==> src/rtl/btn_pkg.sv <==
// Shared constants for the button event path: button index map and default sizing.
package btn_pkg;

   localparam int BTN_UP    = 0;
   localparam int BTN_DOWN  = 1;
   localparam int BTN_LEFT  = 2;
   localparam int BTN_RIGHT = 3;

   localparam int NUM_BTN_DEF = 4;
   localparam int DEPTH_DEF   = 8;

endpackage

==> src/rtl/sync_fifo.sv <==
// Single-clock first-word-fall-through FIFO with explicit occupancy count.
module sync_fifo #(
   parameter  int WIDTH = 2,
   parameter  int DEPTH = 8,
   localparam int AW    = $clog2(DEPTH),
   localparam int CNT_W = $clog2(DEPTH + 1)
) (
   input  logic             clk,
   input  logic             reset_n,
   input  logic             push,
   input  logic [WIDTH-1:0] din,
   input  logic             pop,
   output logic [WIDTH-1:0] dout,
   output logic             full,
   output logic             empty,
   output logic [CNT_W-1:0] count
);

   logic [WIDTH-1:0] mem [DEPTH];
   logic [AW-1:0]    wptr;
   logic [AW-1:0]    rptr;
   logic             do_push;
   logic             do_pop;

   assign full    = (count == CNT_W'(DEPTH));
   assign empty   = (count == '0);
   assign do_pop  = pop && !empty;
   assign do_push = push && (!full || do_pop);

   // Reads are gated while empty so the unreset storage never reaches the port.
   assign dout = empty ? '0 : mem[rptr];

   // NOTE: the storage array has no reset; only pointers and count need one, and
   // leaving it out keeps the array mappable to plain flops/LUT-RAM.
   always_ff @(posedge clk) begin
      if (do_push) mem[wptr] <= din;
   end

   // NOTE: sequential state uses non-blocking assignments so every register
   // samples pre-edge values regardless of statement order.
   always_ff @(posedge clk or negedge reset_n) begin
      if (!reset_n) begin
         wptr  <= '0;
         rptr  <= '0;
         count <= '0;
      end else begin
         if (do_push) wptr <= wptr + AW'(1);
         if (do_pop)  rptr <= rptr + AW'(1);
         case ({do_push, do_pop})
            2'b10:   count <= count + CNT_W'(1);
            2'b01:   count <= count - CNT_W'(1);
            default: count <= count;
         endcase
      end
   end

endmodule

==> src/rtl/btn_event_queue.sv <==
// Captures debounced press pulses, serialises them lowest-index-first and queues
// button IDs for the control FSM over a valid/ready handshake.
module btn_event_queue
   import btn_pkg::*;
#(
   parameter  int NUM_BTN = NUM_BTN_DEF,
   parameter  int DEPTH   = DEPTH_DEF,
   localparam int ID_W    = $clog2(NUM_BTN),
   localparam int CNT_W   = $clog2(DEPTH + 1)
) (
   input  logic               clk,
   input  logic               reset_n,
   input  logic [NUM_BTN-1:0] btn_pulse,
   output logic               evt_valid,
   output logic [ID_W-1:0]    evt_id,
   input  logic               evt_ready,
   output logic [CNT_W-1:0]   evt_count,
   output logic               overflow,
   input  logic               clr_overflow
);

   logic [NUM_BTN-1:0] pending;
   logic [NUM_BTN-1:0] sel_onehot;
   logic [NUM_BTN-1:0] push_clr;
   logic [ID_W-1:0]    sel_id;
   logic               found;
   logic               push;
   logic               pop;
   logic               full;
   logic               empty;
   logic               drop;

   // NOTE: every output of this block is defaulted before the loop, so no path
   // leaves a value unassigned and no latch is inferred.
   always_comb begin
      sel_id     = '0;
      sel_onehot = '0;
      found      = 1'b0;
      for (int i = 0; i < NUM_BTN; i++) begin
         if (pending[i] && !found) begin
            sel_id        = ID_W'(i);
            sel_onehot[i] = 1'b1;
            found         = 1'b1;
         end
      end
   end

   assign evt_valid = !empty;
   assign pop       = evt_valid && evt_ready;
   assign push      = (|pending) && (!full || pop);
   assign push_clr  = push ? sel_onehot : '0;

   // A press is lost only when its button is already waiting and not leaving now.
   assign drop = |(btn_pulse & pending & ~push_clr);

   always_ff @(posedge clk or negedge reset_n) begin
      if (!reset_n) begin
         pending  <= '0;
         overflow <= 1'b0;
      end else begin
         pending <= (pending & ~push_clr) | btn_pulse;
         if (drop)              overflow <= 1'b1;
         else if (clr_overflow) overflow <= 1'b0;
      end
   end

   sync_fifo #(
      .WIDTH (ID_W),
      .DEPTH (DEPTH)
   ) u_fifo (
      .clk     (clk),
      .reset_n (reset_n),
      .push    (push),
      .din     (sel_id),
      .pop     (pop),
      .dout    (evt_id),
      .full    (full),
      .empty   (empty),
      .count   (evt_count)
   );

endmodule

==> config.mk <==
export PLATFORM = ihp-sg13g2
export DESIGN_NAME = btn_event_queue
export DESIGN_NICKNAME = d
export VERILOG_FILES = /design/src/rtl/btn_pkg.sv /design/src/rtl/sync_fifo.sv /design/src/rtl/btn_event_queue.sv
export SDC_FILE = /design/constraint.sdc
export NUM_CORES = 1
export LEC_CHECK = 0
export ABC_AREA = 1
export BUFFER_PORTS_ARGS = -buffer_cell sg13g2_buf_2
export CORE_AREA = 20 20 97 100
export CTS_CLUSTER_SIZE = 5
export DETAILED_ROUTE_END_ITERATION = 6
export DIE_AREA = 0 0 117 120
export PLACE_DENSITY = 0.75
export RECOVER_POWER = 100
export SYNTH_ARGS = -nofsm -noshare
export SYNTH_HDL_FRONTEND = slang
export SYNTH_SLANG_ARGS = --single-unit
==> constraint.sdc <==
create_clock -name clk -period 1.5 [get_ports clk]
set_input_delay 0.075 -clock clk [delete_from_list [all_inputs] [get_ports clk]]
set_output_delay 0.075 -clock clk [all_outputs]
set_load 0.02 [all_outputs]
==> results_dict.tcl <==
set metrics [dict create \
    max_freq_mhz 777 \
    io_buffers 15 \
    route.metal3.wl_um 1890 \
    worst_path_dominant_cell_family "simple AND/OR/NAND/NOR gates" \
    critPathMaxFanout 4 \
    cts_resized 0 \
    grt_pass1_vias 1322 \
    fp-row-count 20 \
    timing.final.crit_share_pct 85.9 \
    tns_ps 0 \
    wl_um 4440 \
    syn_area_per_cell_sq_um 15.1 \
    synth_compound_area_share_pct 10.4 \
    ys_ff_latch 31 \
    crit_chain "nor2_1, nand3_1, buf_1, nand2_1, nor2b_1, nor2_1, a21oi_1, o21ai_1, o21ai_1" \
    grt_start_max_net_pins 9 \
    coreArea_sq_um 5810 \
    die_w_um 117 \
    fin_cells 228 \
    dieArea_sq_um 14000 \
    synthSimpleGateAreaFrac_pct 26.3 \
    clk_pin_slew_ps 40 \
    grt-ovfl-total 0 \
    top_layer_used "Metal4" \
    start_util_pct 48.8 \
    cts_setup_buffers 0 \
    yosys-top-cells-area "dfrbpq_1, nand2_1, o21ai_1, nand3_1, inv_1" \
    crit_path_start_kind "flop" \
    cts_tree "built" \
    hold_viol_final 0 \
    cts-hold-fix-buffers 0 \
    setup_viol 0 \
    routedWlPerCell_um 19.5 \
    setup_slack_ps 212 \
    seq_area_sq_um 1520 \
    leakage_nw 172 \
    grt_pass1_wl_um 7530 \
    antenna_found_initial 0 \
    tap_cells 0 \
    cts_sinks 31 \
    htreeDepth 3 \
    critPathRequiredTime_ps 1590 \
    yosys.area_share.xor_xnor_pct 4.61 \
    power.density_nw_per_um2 920 \
    drc 0 \
    drv_fanout 0 \
    vdd_drop_max_mv 4.17 \
    slew_headroom_pct 88.6 \
    pre_cts_slack_ps 240 \
    placed_cells_incl_taps 218 \
    worstHoldPathType "input pin to flop" \
    yosysTopAreaCellShare_pct 53.6 \
    nNetsFinal 237 \
    arrival_ps 1370 \
    crit_buf_inv 1 \
    worstSkewPairLatency_ps 220 \
    syn-instance-count 187 \
    multiInputGateArea_sq_um 1170 \
    final_max_slew_viol_count 0 \
    crit_type "flop to flop" \
    vias 1246 \
    die_h_um 120 \
    final_util_pct 55.1 \
    io_pins 16 \
    drive_gt1_share_pct 8.33 \
    fin_crit_ps 1290 \
    synth_seq_area_share_pct 53.6 \
    synth_comb_area_leader "simple AND/OR/NAND/NOR gates" \
    wl_metal2_um 2500 \
    antenna_left 0 \
    hpwl_um 3410 \
    slowest_delay_ps 200 \
    fillers 343 \
    antenna_cells 0 \
    metal4_length_um 52 \
    mostFrequentLayoutCell "nand2_1" \
    routed_via_density 5.46 \
    grtUsageTotal_pct 4.91 \
    cap_violations 0 \
    cts_made_buffers 9 \
    rsz0062_at_grt "no" \
    syn_area_sq_um 2830 \
    synth_warnings 1 \
    drtIter0Drc 53 \
    layout_common_cells "nand2_1, dfrbpq_1, o21ai_1" \
    crit_slowest_cell "dfrbpq_1" \
    synth_cell_types 22 \
    synth_top_cell_by_area "dfrbpq_1" \
    clock-root-buffer "buf_4" \
    synthMuxAreaShare_pct 0 \
    end_kind "flop" \
    worst_slew_pin_slew_ps 286 \
    status "finished, final reports clean" \
    post-route-cell-area_sq_um 3200 \
    clock_path_buffers 2 \
    clock_skew_ps 7.35 \
    placed_cell_area_sq_um 3080 \
    first_pass_iters 4 \
    syn_to_final_growth_pct 13.0 \
    place_congestion 0.463 \
]
## kinds of logic (layout without fill, tap and decap cells)
logic type	Yosys count	in the layout
AO/OA/AOI/OAI	32	32
XOR/XNOR	9	9
buffers and inverters	24	50
flip-flops	31	31
other	1	16
AND/OR/NAND/NOR	90	90
## Yosys cell counts
library cell	n
tiehi	1
nand3_1	19
nand2_1	40
nor3_1	1
buf_1	1
o21ai_1	24
dfrbpq_1	31
xor2_1	1
nor2_2	2
and3_1	2
nor3_2	1
nand4_1	1
nor2b_1	2
a22oi_1	1
a21oi_1	6
nand2_2	1
inv_1	22
a21o_1	1
inv_2	1
xnor2_1	8
nor2_1	11
nand2b_1	10
## stage by stage
stage	power [W]	hold WS, ps
after detailed placement	0.00258	245
final	0.00294	29.5
after global routing	0.00315	14.7
after floorplan	0.00232	172
after CTS	0.00300	21.1
after global placement	0.00257	249
## layer usage
metal,track usage [%],up-vias
Metal1,-,696
Metal5,0,-
Metal3,7.59,13
Metal2,12.8,537
Metal4,0,0
## state kept, by name (all words and copies together), names as in the netlist
name / count
overflow: 1
pending: 4
u_fifo.wptr: 3
u_fifo.count: 4
u_fifo.rptr: 3
u_fifo.mem: 16
## layout make-up
| type | instances | area share [%] |
|---|---|---|
| Tie cell | 16 | 3.63 |
| Timing Repair Buffer | 17 | 4.20 |
| Clock inverter | 1 | 0.170 |
| Inverter | 23 | 3.97 |
| Sequential cell | 31 | 47.4 |
| Clock buffer | 9 | 4.08 |
| Multi-Input combinational cell | 131 | 36.5 |
## final timing paths
check / from / slack, ps / to / depth (start not counted)
worst max register to register: u_fifo.count[2] / 210 / u_fifo.count[1] / 9
min in group asynchronous: reset_n / 230 / pending[0] / 1
worst min register to register: u_fifo.mem[4][0] / 290 / u_fifo.mem[4][0] / 2
worst max-delay path: u_fifo.count[2] / 210 / u_fifo.count[1] / 9
worst min-delay path: btn_pulse[0] / 30 / pending[0] / 2
max in group asynchronous: reset_n / 990 / u_fifo.count[1] / 2
## report_power, final
part | internal, W | switching [W]
Sequential | 0.00156 | 0.000151
Clock | 0.000221 | 0.000186
Combinational | 0.000329 | 0.000501
## worst register-to-register path: cells and delay by family, from the launching register on
kind                   cells  stage delay [ps]
AOI/OAI and AO/OA          3              200
and+or+nand+nor            5              630
DFF                        1              200
buffers and inverters      1              140
Power figures use the tool's default switching activity.
